`src/rtl/lottery_pkg.sv`:
```
// Shared types and LFSR helpers for the multi-winner lottery draw.
// The LFSRs shift right: the feedback bit enters at the MSB and taps sit at bit (W - exponent).
package lottery_pkg;

  typedef enum logic [1:0] {OPEN, DRAW, PRESENT, DONE} state_t;

  // x^16+x^14+x^13+x^11+1 -> bits 0,2,3,5 ; x^32+x^22+x^2+x^1+1 -> bits 0,10,30,31
  localparam logic [15:0] LFSR_TAPS_16 = 16'h002D;
  localparam logic [31:0] LFSR_TAPS_32 = 32'hC000_0401;

  function automatic logic [31:0] lfsr_next(input int unsigned width, input logic [31:0] value);
    logic [31:0] taps;
    logic        fb;
    logic [31:0] res;
    taps = (width == 32) ? LFSR_TAPS_32 : {16'h0000, LFSR_TAPS_16};
    fb   = ^(value & taps);
    if (width == 32) res = {fb, value[31:1]};
    else             res = {16'h0000, fb, value[15:1]};
    return res;
  endfunction

endpackage

```
`src/rtl/lottery_lfsr.sv`:
```
// Free-running Fibonacci LFSR with a seed-load port; a zero seed becomes 1 so it can never lock up.
module lottery_lfsr
  import lottery_pkg::*;
#(
  parameter int                LFSR_W    = 16,
  parameter logic [LFSR_W-1:0] SEED_INIT = 'hACE1
)(
  input  logic              clk,
  input  logic              reset,
  input  logic [LFSR_W-1:0] seed,
  input  logic              seed_load,
  output logic [LFSR_W-1:0] q
);

  logic [LFSR_W-1:0] q_reg, q_next;

  always_comb begin
    q_next = LFSR_W'(lfsr_next(LFSR_W, 32'(q_reg)));
    if (seed_load) q_next = (seed == '0) ? LFSR_W'(1) : seed;
  end

  always_ff @(posedge clk) begin
    if (reset) q_reg <= SEED_INIT;
    else       q_reg <= q_next;
  end

  assign q = q_reg;

endmodule

```
`src/rtl/lottery_draw.sv`:
```
// Ticket registration followed by a seeded draw of NUM_WINNERS distinct eligible tickets,
// each presented over a valid/ready handshake.
module lottery_draw
  import lottery_pkg::*;
#(
  parameter int                MAX_ENTRIES = 32,
  parameter int                ID_W        = $clog2(MAX_ENTRIES),
  parameter int                NUM_WINNERS = 3,
  parameter int                LFSR_W      = 16,
  parameter logic [LFSR_W-1:0] SEED_INIT   = 'hACE1,
  parameter bit                AUTO_DRAW   = 1'b1
)(
  input  logic              clk,
  input  logic              reset,
  input  logic [LFSR_W-1:0] seed,
  input  logic              seed_load,
  input  logic              write,
  input  logic              luckybit,
  input  logic              stop,
  output logic [ID_W:0]     id,
  output logic              full,
  output logic              busy,
  output logic              winner_valid,
  input  logic              winner_ready,
  output logic [ID_W-1:0]   winner_id,
  output logic [ID_W:0]     winner_ord,
  output logic              draw_done,
  output logic              short_draw
);

  localparam logic [ID_W:0]   CAPACITY = (ID_W+1)'(MAX_ENTRIES);
  localparam logic [ID_W:0]   LAST_ORD = (ID_W+1)'(NUM_WINNERS - 1);
  localparam logic [ID_W-1:0] LAST_TRY = ID_W'(MAX_ENTRIES - 1);

  logic [LFSR_W-1:0] lfsr_q;
  logic              unused_lfsr_bits;

  state_t                 state_reg, state_next;
  logic [ID_W:0]          id_reg, id_next, ord_reg, ord_next;
  logic [MAX_ENTRIES-1:0] lucky_reg, lucky_next, won_reg, won_next, elig;
  logic [ID_W-1:0]        probe_reg, probe_next, tries_reg, tries_next;
  logic [ID_W-1:0]        winner_reg, winner_next;
  logic                   short_reg, short_next;

  lottery_lfsr #(.LFSR_W(LFSR_W), .SEED_INIT(SEED_INIT)) u_lfsr (
    .clk       (clk),
    .reset     (reset),
    .seed      (seed),
    .seed_load (seed_load),
    .q         (lfsr_q)
  );

  assign unused_lfsr_bits = ^lfsr_q[LFSR_W-1:ID_W];

  // A ticket can win only if registered, lucky and not already drawn.
  for (genvar gi = 0; gi < MAX_ENTRIES; gi++) begin : g_elig
    assign elig[gi] = lucky_reg[gi] && !won_reg[gi] && (id_reg > (ID_W+1)'(gi));
  end

  always_comb begin
    state_next  = state_reg;
    id_next     = id_reg;
    ord_next    = ord_reg;
    lucky_next  = lucky_reg;
    won_next    = won_reg;
    probe_next  = probe_reg;
    tries_next  = tries_reg;
    winner_next = winner_reg;
    short_next  = short_reg;
    unique case (state_reg)
      OPEN: begin
        if (write && id_reg != CAPACITY) begin
          lucky_next[id_reg[ID_W-1:0]] = luckybit;
          id_next = id_reg + 1'b1;
        end
        if (stop || (AUTO_DRAW && id_reg == CAPACITY)) begin
          state_next = DRAW;
          probe_next = lfsr_q[ID_W-1:0];
          tries_next = '0;
        end
      end
      DRAW: begin
        if (elig[probe_reg]) begin
          winner_next = probe_reg;
          state_next  = PRESENT;
        end else if (tries_reg == LAST_TRY) begin
          state_next = DONE;
          short_next = 1'b1;
        end else begin
          probe_next = probe_reg + 1'b1;
          tries_next = tries_reg + 1'b1;
        end
      end
      PRESENT: begin
        if (winner_ready) begin
          won_next[winner_reg] = 1'b1;
          ord_next = ord_reg + 1'b1;
          if (ord_reg == LAST_ORD) begin
            state_next = DONE;
          end else begin
            state_next = DRAW;
            probe_next = lfsr_q[ID_W-1:0];
            tries_next = '0;
          end
        end
      end
      DONE: ;
      default: state_next = OPEN;
    endcase
  end

  always_ff @(posedge clk) begin
    if (reset) begin
      state_reg  <= OPEN;
      id_reg     <= '0;
      ord_reg    <= '0;
      lucky_reg  <= '0;
      won_reg    <= '0;
      probe_reg  <= '0;
      tries_reg  <= '0;
      winner_reg <= '0;
      short_reg  <= 1'b0;
    end else begin
      state_reg  <= state_next;
      id_reg     <= id_next;
      ord_reg    <= ord_next;
      lucky_reg  <= lucky_next;
      won_reg    <= won_next;
      probe_reg  <= probe_next;
      tries_reg  <= tries_next;
      winner_reg <= winner_next;
      short_reg  <= short_next;
    end
  end

  assign id           = id_reg;
  assign full         = (id_reg == CAPACITY);
  assign busy         = (state_reg == DRAW) || (state_reg == PRESENT);
  assign winner_valid = (state_reg == PRESENT);
  assign winner_id    = winner_reg;
  assign winner_ord   = ord_reg;
  assign draw_done    = (state_reg == DONE);
  assign short_draw   = short_reg;

endmodule

```
`config.mk`:
```
export PLATFORM = ihp-sg13g2
export DESIGN_NAME = lottery_draw
export DESIGN_NICKNAME = d
export VERILOG_FILES = /design/src/rtl/lottery_pkg.sv /design/src/rtl/lottery_lfsr.sv /design/src/rtl/lottery_draw.sv
export SDC_FILE = /design/constraint.sdc
export NUM_CORES = 1
export LEC_CHECK = 0
export BUFFER_PORTS_ARGS = -buffer_cell sg13g2_buf_4
export CAP_MARGIN = 20
export CORE_UTILIZATION = 56
export CTS_CLUSTER_DIAMETER = 40
export CTS_CLUSTER_SIZE = 7
export DETAILED_ROUTE_END_ITERATION = 6
export HOLD_SLACK_MARGIN = 0.12
export PLACE_DENSITY = 0.82
export SLEW_MARGIN = 20
export SYNTH_ARGS = -nofsm -noshare
export SYNTH_HDL_FRONTEND = slang
export SYNTH_SLANG_ARGS = --single-unit
```
`constraint.sdc`:
```
create_clock -name clk -period 4.4 [get_ports clk]
set_clock_uncertainty 0.1 [all_clocks]
set_input_delay 0.88 -clock clk [delete_from_list [all_inputs] [get_ports clk]]
set_output_delay 0.88 -clock clk [all_outputs]
set_load 0.02 [all_outputs]
```
Word level (Yosys, flattened, before mapping)
Cells that the tools add are included.
{"block": "classes", "add_sub_neg": 4, "order_cmp": 37, "eq_ne": 13, "muxes": 27, "n_bitwise": 2, "n_reduce_logical": 111}
{"operator": "$gt 6x5->1 const B", "count": 16}
{"operator": "$logic_and 1x1->1", "count": 67}
{"operator": "$mux 5", "count": 10}
{"operator": "$gt 6x4->1 const B", "count": 8}
{"operator": "$bwmux 32", "count": 1}
{"operator": "$logic_not 1->1", "count": 32}
{"operator": "$mux 16", "count": 2}
{"operator": "$or 32x32->32", "count": 1}
{"operator": "$reduce_xor 32->1", "count": 1}
{"operator": "$pmux 5 s3", "count": 2}
{"operator": "$gt 6x3->1 const B", "count": 4}
{"operator": "$lt 5x6->1 const B", "count": 3}
{"operator": "$logic_not 16->1", "count": 1}
{"operator": "$add 6x1->6 const B", "count": 2}
{"operator": "$gt 6x1->1 const B", "count": 2}
{"operator": "$gt 6x2->1 const B", "count": 2}
{"operator": "$add 5x1->5 const B", "count": 2}
{"operator": "$demux 1 s5", "count": 2}
{"operator": "$ge 5x1->1 const B", "count": 2}
{"operator": "$mux 2", "count": 5}
{"operator": "$ne 2x2->1 const B", "count": 4}
{"operator": "$eq 6x2->1 const B", "count": 1}
{"operator": "$eq 6x6->1 const B", "count": 1}
{"operator": "$ne 6x6->1 const B", "count": 1}
{"operator": "other kinds (16)", "count": 22}
{"block": "word_totals", "reg_bits": 110, "inputBits": 23, "out_inout_bits": 22, "elab_cells": 204}

Logic depth before layout (Yosys ltp)
Gate-level depths: netlist of the first run.
{"block": "depth", "word_depth": 7, "ltp_mapped": 12, "ltp_nobuf": 8}

Hierarchy
From an unflattened synthesis of the first run, not the netlist that was laid out.
{"block": "unflattened", "cells_unflattened": 707, "hier_area_um2": 11203.5}
{"module": "lottery_draw", "n_inst": 1, "cells_per_inst": 634, "area_per_inst_um2": 9773.8, "seq_area_each_um2": 4604.9}
{"module": "lottery_lfsr", "n_inst": 1, "cells_per_inst": 73, "area_per_inst_um2": 1429.7, "seq_area_each_um2": 783.8}

Worst setup path after synthesis of the first run
No wires, ideal clock.
{"block": "synth_timing", "path_kind": "input port to flip-flop", "startpoint": "input port write", "endpoint": "register lucky_reg[24]", "setup_time_ns": 0.125, "t_arrival_ns": 1.600, "required_time_ns": 4.175, "slack_ns": 2.576, "path_stages": 7, "n_path_buf": 1, "path_cell_list": "and2_1 buf_2 nand2_1 nor2_1 nand2_1 mux2_1 nor2b_1"}
{"block": "synth_via", "elab_chain_cells": 2}
{"item": "start: declaration", "line_no": "lottery_draw.sv:17", "text": "input logic write,"}
{"item": "$logic_and 1x1->1", "line_no": "lottery_draw.sv:72", "text": "if (write && id_reg != CAPACITY) begin"}
{"item": "$reduce_and 2->1 (no line)"}
{"item": "end signal: assignment", "line_no": "lottery_draw.sv:127", "text": "lucky_reg <= lucky_next;"}
{"item": "end: declaration", "line_no": "lottery_draw.sv:40", "text": "logic [MAX_ENTRIES-1:0] lucky_reg, lucky_next, won_reg, won_next, elig;"}
No other way between the ends.
A chain may end at the register's enable or synchronous reset.

Worst setup path after layout of the first run
{"block": "layout_timing", "startpoint": "register id_reg[3] (netlist: id[3])", "endpoint": "output port full"}
{"block": "layout_via", "elab_chain_cells": 1}
{"item": "start: declaration", "line_no": "lottery_draw.sv:39", "text": "logic [ID_W:0] id_reg, id_next, ord_reg, ord_next;"}
{"item": "start signal: assignment", "line_no": "lottery_draw.sv:125", "text": "id_reg <= id_next;"}
{"item": "$eq 6x6->1", "line_no": "lottery_draw.sv:137", "text": "assign full = (id_reg == CAPACITY);"}
{"item": "end: declaration", "line_no": "lottery_draw.sv:21", "text": "output logic full,"}
No other way between the ends.

==> results of run 1 <==
[through the flow]
step / power, mW / setup WS [ns]
final: 2.397 / 2.044
after global routing: 2.463 / 1.898
after CTS: 2.401 / 2.029
after detailed placement: 1.575 / 2.186
after global placement: 1.569 / 2.241
after floorplan: 1.536 / 2.576
[cells by family (layout without fill, tap and decap cells)]
| group | Yosys count | count (layout) | synth area share, % |
|---|---|---|---|
| muxes | 13 | 13 | 2.110 |
| and+or+nand+nor | 340 | 340 | 27.40 |
| buffers and inverters | 84 | 147 | 7.011 |
| DFF | 110 | 110 | 48.20 |
| other | 1 | 110 | 0.06492 |
| AOI/OAI and AO/OA | 159 | 159 | 13.40 |
| xor gates and xnor gates | 14 | 14 | 1.818 |
[layer usage]
metal | vias to the layer above | GRT usage (%) | wire, microns
Metal5 | - | 0 | 67
Metal3 | 296 | 14.72 | 9210
Metal1 | 2804 | - | -
Metal2 | 2568 | 26.85 | 11930
Metal4 | 12 | 0.3644 | 1530
[final timing paths]
kind,startpoint,endpoint,slack (ns),cells past startpoint
min,won_reg[22]$_SDFFE_PP0P_,won_reg[22]$_SDFFE_PP0P_,0.19,2
max reg2reg,id[2]$_SDFFE_PP0P_,probe_reg[4]$_SDFFE_PP0P_,2.18,11
max,id[3]$_SDFFE_PP0P_,full,2.04,5
min reg2reg,won_reg[22]$_SDFFE_PP0P_,won_reg[22]$_SDFFE_PP0P_,0.19,2
[cell type report]
type / instances / area share (%)
flip-flops and latches: 110 / 41.01
multi-input cells: 526 / 38.06
repair buffers: 95 / 7.677
tie cells: 110 / 6.076
clock buffers: 17 / 5.703
inverters: 33 / 1.395
clock inverters: 2 / 0.08285
[power breakdown]
group / internal, mW / total (mW) / switching, mW
clock: 0.546 / 0.827 / 0.281
sequential: 1.38 / 1.39 / 0.0125
combinational: 0.0609 / 0.182 / 0.121
total: 1.98 / 2.40 / 0.415
[cell usage in the layout, fill, tap and decap left out]
| cell type | synthesis | routed |
|---|---|---|
| buf_4 | 7 | 44 |
| a21oi_1 | 81 | 81 |
| nand2_1 | 57 | 57 |
| inv_2 | 2 | 2 |
| dfrbpq_1 | 110 | 110 |
| nor3_1 | 32 | 32 |
| nand2_2 | 2 | 2 |
| xor2_1 | 2 | 2 |
| nand3b_1 | 12 | 12 |
| mux2_1 | 13 | 13 |
| a21o_1 | 1 | 1 |
| nor2b_2 | 1 | 1 |
| xnor2_1 | 12 | 12 |
| nand3_1 | 45 | 45 |
| or3_1 | 1 | 1 |
| nor2_1 | 76 | 76 |
| tiehi | 1 | 110 |
| buf_1 | 29 | 51 |
| buf_16 | 1 | 16 |
| nor2b_1 | 14 | 14 |
| o21ai_1 | 58 | 58 |
| buf_8 | 8 | 1 |
| nand2b_2 | 2 | 2 |
| a22oi_1 | 14 | 14 |
| nor3_2 | 5 | 5 |
| nand4_1 | 12 | 12 |
| nand2b_1 | 30 | 30 |
| inv_1 | 31 | 33 |
| a21oi_2 | 1 | 1 |
| or2_1 | 10 | 10 |
| nor4_2 | 2 | 2 |
| and2_1 | 10 | 10 |
| and3_1 | 2 | 2 |
| nor2_2 | 3 | 3 |
| nor4_1 | 20 | 20 |
| or4_1 | 1 | 1 |
| and4_1 | 3 | 3 |
| a221oi_1 | 4 | 4 |
[critical path, cell delays in order, from the launching register on]
cell and delay, ns:
dfrbpq_1 0.24, buf_1 0.17, nor3_2 0.25, nand3_1 0.23, inv_1 0.08, buf_4 0.11
==> impl_metrics.tcl, run 1 <==
set metrics [dict create \
    tightest_slew_ns 0.4086 \
    fin_util_pct 66.80 \
    cts_buffer_depth 2 \
    min_period_ns 2.356 \
    drc 0 \
    peakVddDrop_uv 4368 \
    yosysWarningCount 1 \
    numCtsBuffers 17 \
    htreeDepth 4 \
    syn_inst 721 \
    syn_area_per_cell_sq_um 15.51 \
    final_cells 893 \
    status "finished, violations left" \
    netlist.area_leader.share_pct 48.20 \
    hold_ws_ns 0.1909 \
    grt_max_degree 17 \
    maxSlewHeadroom_pct 83.70 \
    cts_resized 0 \
    cts_tree "built" \
    yosysMostFrequentCell "dfrbpq_1" \
    grt_remaining_overflow 0 \
    cts.sinks 110 \
    maxSlewViolCount 0 \
    worst-path-max-fanout 7 \
    post_dp_cell_area_sq_um 12380 \
    cts_setup_buffers 0 \
    cts.clk_slew.worst_paths_ns 0.03 \
    initial_core_util_pct 56.84 \
    via_count 5680 \
    taps 0 \
    multi_input_area_sq_um 5000 \
    synth-seq-cells 110 \
    seqCellArea_sq_um 5389 \
    dpl.cell_count 874 \
    cp-end-kind "output port" \
    dr.first_iter.drc_count 512 \
    cts_hold_buf 0 \
    rsz0062_at_grt "no" \
    p_leak_nw 484.1 \
    critPathLaunchType "register" \
    final.setup.tns_ns 0 \
    grt_pass1_vias 5634 \
    design_area_sq_um 13140 \
    ctsRootBufferMaster "buf_8" \
    nNetsFinal 916 \
    synth_area_leaders "dfrbpq_1 (48%), a21oi_1 (6.6%), nor2_1 (4.9%)" \
    violations "max-fanout violations" \
    path_class "register to output port" \
    drive_above_1_share_pct 8.847 \
    required_ns 3.42 \
    hold_class "register to register" \
    diodes 0 \
    die_width_microns 176.3 \
    grt.total_usage_pct 10.13 \
    crit_arrival_ns 1.38 \
    antenna_found_initial 0 \
    dieArea_sq_um 31080 \
    firstDrtPassIters 5 \
    cap_violations 0 \
    yosys-top-cells-count "dfrbpq_1 (110), a21oi_1 (81), nor2_1 (76), o21ai_1 (58), nand2_1 (57)" \
    routed_wl_microns 22740 \
    netlist_area_sq_um 11180 \
    ys_seq_area_share_pct 48.20 \
    io_pins 45 \
    wl_per_cell_microns 25.46 \
    fmax_mhz 424.5 \
    grt_pass1_wl_microns 36280 \
    vias_per_cell 6.361 \
    yosysTopAreaCell "dfrbpq_1" \
    fp.dieH_microns 176.3 \
    gp_congestion 0.5346 \
    powerDensity_nw_per_um2 182.4 \
    num_rows 37 \
    fill_cells 935 \
    ys_types 39 \
    synthFlopType "dfrbpq_1" \
    syn_to_final_growth_pct 17.53 \
    insertion_delay_ns 0.30 \
    hold_viol_final 0 \
    drv_fanout 1 \
    io_buffers 44 \
    setup_viol 0 \
    coreArea_sq_um 19670 \
    finalCritPeriodShare_pct 53.54 \
    ant_nets 0 \
    post-dp-hpwl_microns 17870 \
]
(Power assumes the default switching activity.)
==> run 2, diff against run 1 <==
clock period = 2.2 ns   (was 4.4 ns; I/O delays follow)
==> run 2 against run 1 <==
Effect of this change:
- the flow still finishes with violations (max-fanout violations)
- global-route usage is 0.38 points higher
- design area is 0.43% higher
- critical path depth is 5 higher
- critical path type is now register to register
- hold slack worse by 0.0036 ns
- first-iteration DRC count is 18% lower
- sequential cell count stayed put
- via count is 1.9% higher
- setup slack worse by 1.9 ns
- sequential share of layout area is 0.17 points lower
- die area stayed put
- sequential power is 100% higher
- largest power group unchanged
- power is 100% higher
==> impl_metrics.tcl, run 2 (synthesis gave the netlist of run 1 again) <==
set metrics [dict create \
    cts_hold_buf 0 \
    peakVddDrop_uv 7196 \
    required_ns 2.28 \
    min_period_ns 2.010 \
    rsz0062_at_grt "no" \
    p_int_mw 3.966 \
    critPathLaunchType "register" \
    cts.clk_slew.worst_paths_ns 0.03 \
    routed_wl_microns 23400 \
    wl_metal2_microns 12080 \
    drv_fanout 1 \
    cts_tree "built" \
    tightest_slew_ns 0.3823 \
    dieArea_sq_um 31080 \
    worstHoldEndpoint "won_reg[8]$_SDFFE_PP0P_" \
    cts_buffer_depth 2 \
    vias_per_cell 6.433 \
    min-delay-start "won_reg[8]$_SDFFE_PP0P_" \
    post_dp_cell_area_sq_um 12440 \
    syn_to_final_growth_pct 18.03 \
    rrSetupSlack_ns 0.19 \
    cts_setup_buffers 0 \
    coreArea_sq_um 19670 \
    grtUsagemetal4_pct 0.9037 \
    min_path_cells 2 \
    taps 0 \
    crit_arrival_ns 2.09 \
    ant_nets 0 \
    post-place-ws_ns 0.2537 \
    r2r-start "probe_reg[1]$_SDFFE_PP0P_" \
    wl_metal3_microns 9450 \
    grt_max_degree 17 \
    fmax_mhz 497.6 \
    hold_viol_final 0 \
    initial_core_util_pct 56.84 \
    reg2reg_to "probe_reg[4]$_SDFFE_PP0P_" \
    diodes 0 \
    maxSlewHeadroom_pct 84.75 \
    critPathSlowestCell "dfrbpq_1" \
    dr_wl_metal4_microns 1823 \
    p_clk_share_pct 34.4 \
    numCtsBuffers 17 \
    design_area_sq_um 13200 \
    dr.first_iter.drc_count 422 \
    top_usage_layer "Metal2" \
    gp_congestion 0.5565 \
    powerDensity_nw_per_um2 363.0 \
    slowest_delay_ns 0.26 \
    grt_remaining_overflow 0 \
    mostFrequentLayoutCells "dfrbpq_1 (110), tiehi (110), a21oi_1 (81)" \
    crit_path_frequent_cell "nand3_1" \
    worst-path-max-fanout 8 \
    insertion_delay_ns 0.30 \
    finalCritPeriodShare_pct 91.35 \
    status "finished, violations left" \
    drive_above_1_share_pct 9.111 \
    post-dp-hpwl_microns 18690 \
    p_sw_share_pct 17.21 \
    wl_per_cell_microns 26.00 \
    final.setup.tns_ns 0 \
    postLayoutSetupSlackWorst_ns 0.1903 \
    hold_ws_ns 0.1873 \
    totalPowerFinal_mw 4.791 \
    cp-end-kind "register" \
    crit_chain "buf_2 > nand2_2 > o21ai_1 > a22oi_1 > nor4_2 > nand3_1 > a221oi_1 > buf_1 > nand3b_1 > nand3_1" \
    ctsRootBufferMaster "buf_8" \
    cap_violations 0 \
    grt.total_usage_pct 10.51 \
    antenna_found_initial 0 \
    die_width_microns 176.3 \
    drc 0 \
    num_rows 37 \
    use_metal3_pct 14.89 \
    violations "max-fanout violations" \
    maxSlewViolCount 0 \
    cts_resized 0 \
    sequentialPowerShare_pct 58.1 \
    power_switching_mw 0.8243 \
    fill_cells 1000 \
    grt_pass1_wl_microns 37460 \
    metal2_usage_pct 27.81 \
    hold_class "register to register" \
    p_leak_nw 467.3 \
    ff2ff_path_depth 10 \
    io_pins 45 \
    fp.dieH_microns 176.3 \
    firstDrtPassIters 5 \
    cts.sinks 110 \
    via_count 5790 \
    grt_pass1_vias 5682 \
    path_class "register to register" \
    comb_power_share_pct 7.5 \
    io_buffers 44 \
    htreeDepth 4 \
    nNetsFinal 923 \
    setup_viol 0 \
]
## run 2: changes by cell type in the layout (fill, tap and decap cells not counted)
cell / previous run / this run
buf_1: 51 / 55
buf_2: 0 / 3
## run 2: power by group through the flow
stage	Sequential (mW)	Combinational [mW]	Clock, mW
final	2.78	0.359	1.65
after global routing	2.79	0.392	1.75
after CTS	2.78	0.348	1.67
after detailed placement	2.81	0.345	0
after global placement	2.80	0.334	0
after floorplan	2.79	0.280	0
## run 2: how the worst max path moves through the flow
stage	startpoint	to	cells past startpoint
after CTS	probe_reg[1]$_SDFFE_PP0P_	winner_id[4]$_SDFFE_PP0P_	10
after floorplan	id[1]$_SDFFE_PP0P_	tries_reg[0]$_SDFFE_PP0P_	11
after global placement	probe_reg[1]$_SDFFE_PP0P_	winner_id[4]$_SDFFE_PP0P_	10
after detailed placement	probe_reg[1]$_SDFFE_PP0P_	winner_id[2]$_SDFFE_PP0P_	9
after global routing	probe_reg[1]$_SDFFE_PP0P_	winner_id[4]$_SDFFE_PP0P_	10
final	probe_reg[1]$_SDFFE_PP0P_	probe_reg[4]$_SDFFE_PP0P_	10
## run 2: final cells by class
class	count	area (sq um)	area share [%]
Clock inverter	2	10.89	0.08250
Inverter	33	183.3	1.389
Clock buffer	17	749.3	5.679
Tie cell	110	798.3	6.050
Sequential cell	110	5389	40.84
Timing Repair Buffer	102	1065	8.071
Multi-Input combinational cell	526	5000	37.89
## run 2: layer usage
metal / part of all wire (%) / vias up
Metal4: 7.8 / 9
Metal2: 52 / 2669
Metal3: 40 / 282
Metal1: - / 2830
Metal5: 0.22 / -
## run 2: worst max-delay path, delay by kind of cell, from the launching register on
family / cells / cell delay (ns)
AOI/OAI and AO/OA: 3 / 0.43
DFF: 1 / 0.26
buffers and inverters: 2 / 0.39
and+or+nand+nor: 5 / 0.70
## run 2: stage by stage
stage          utilization [%]  std cells
4_1_cts                  67.09        900
3_5_place_dp             63.22        881
5_1_grt                  67.09        900
6_report                 67.09        900
3_3_place_gp             63.22        881
2_1_floorplan                -        830
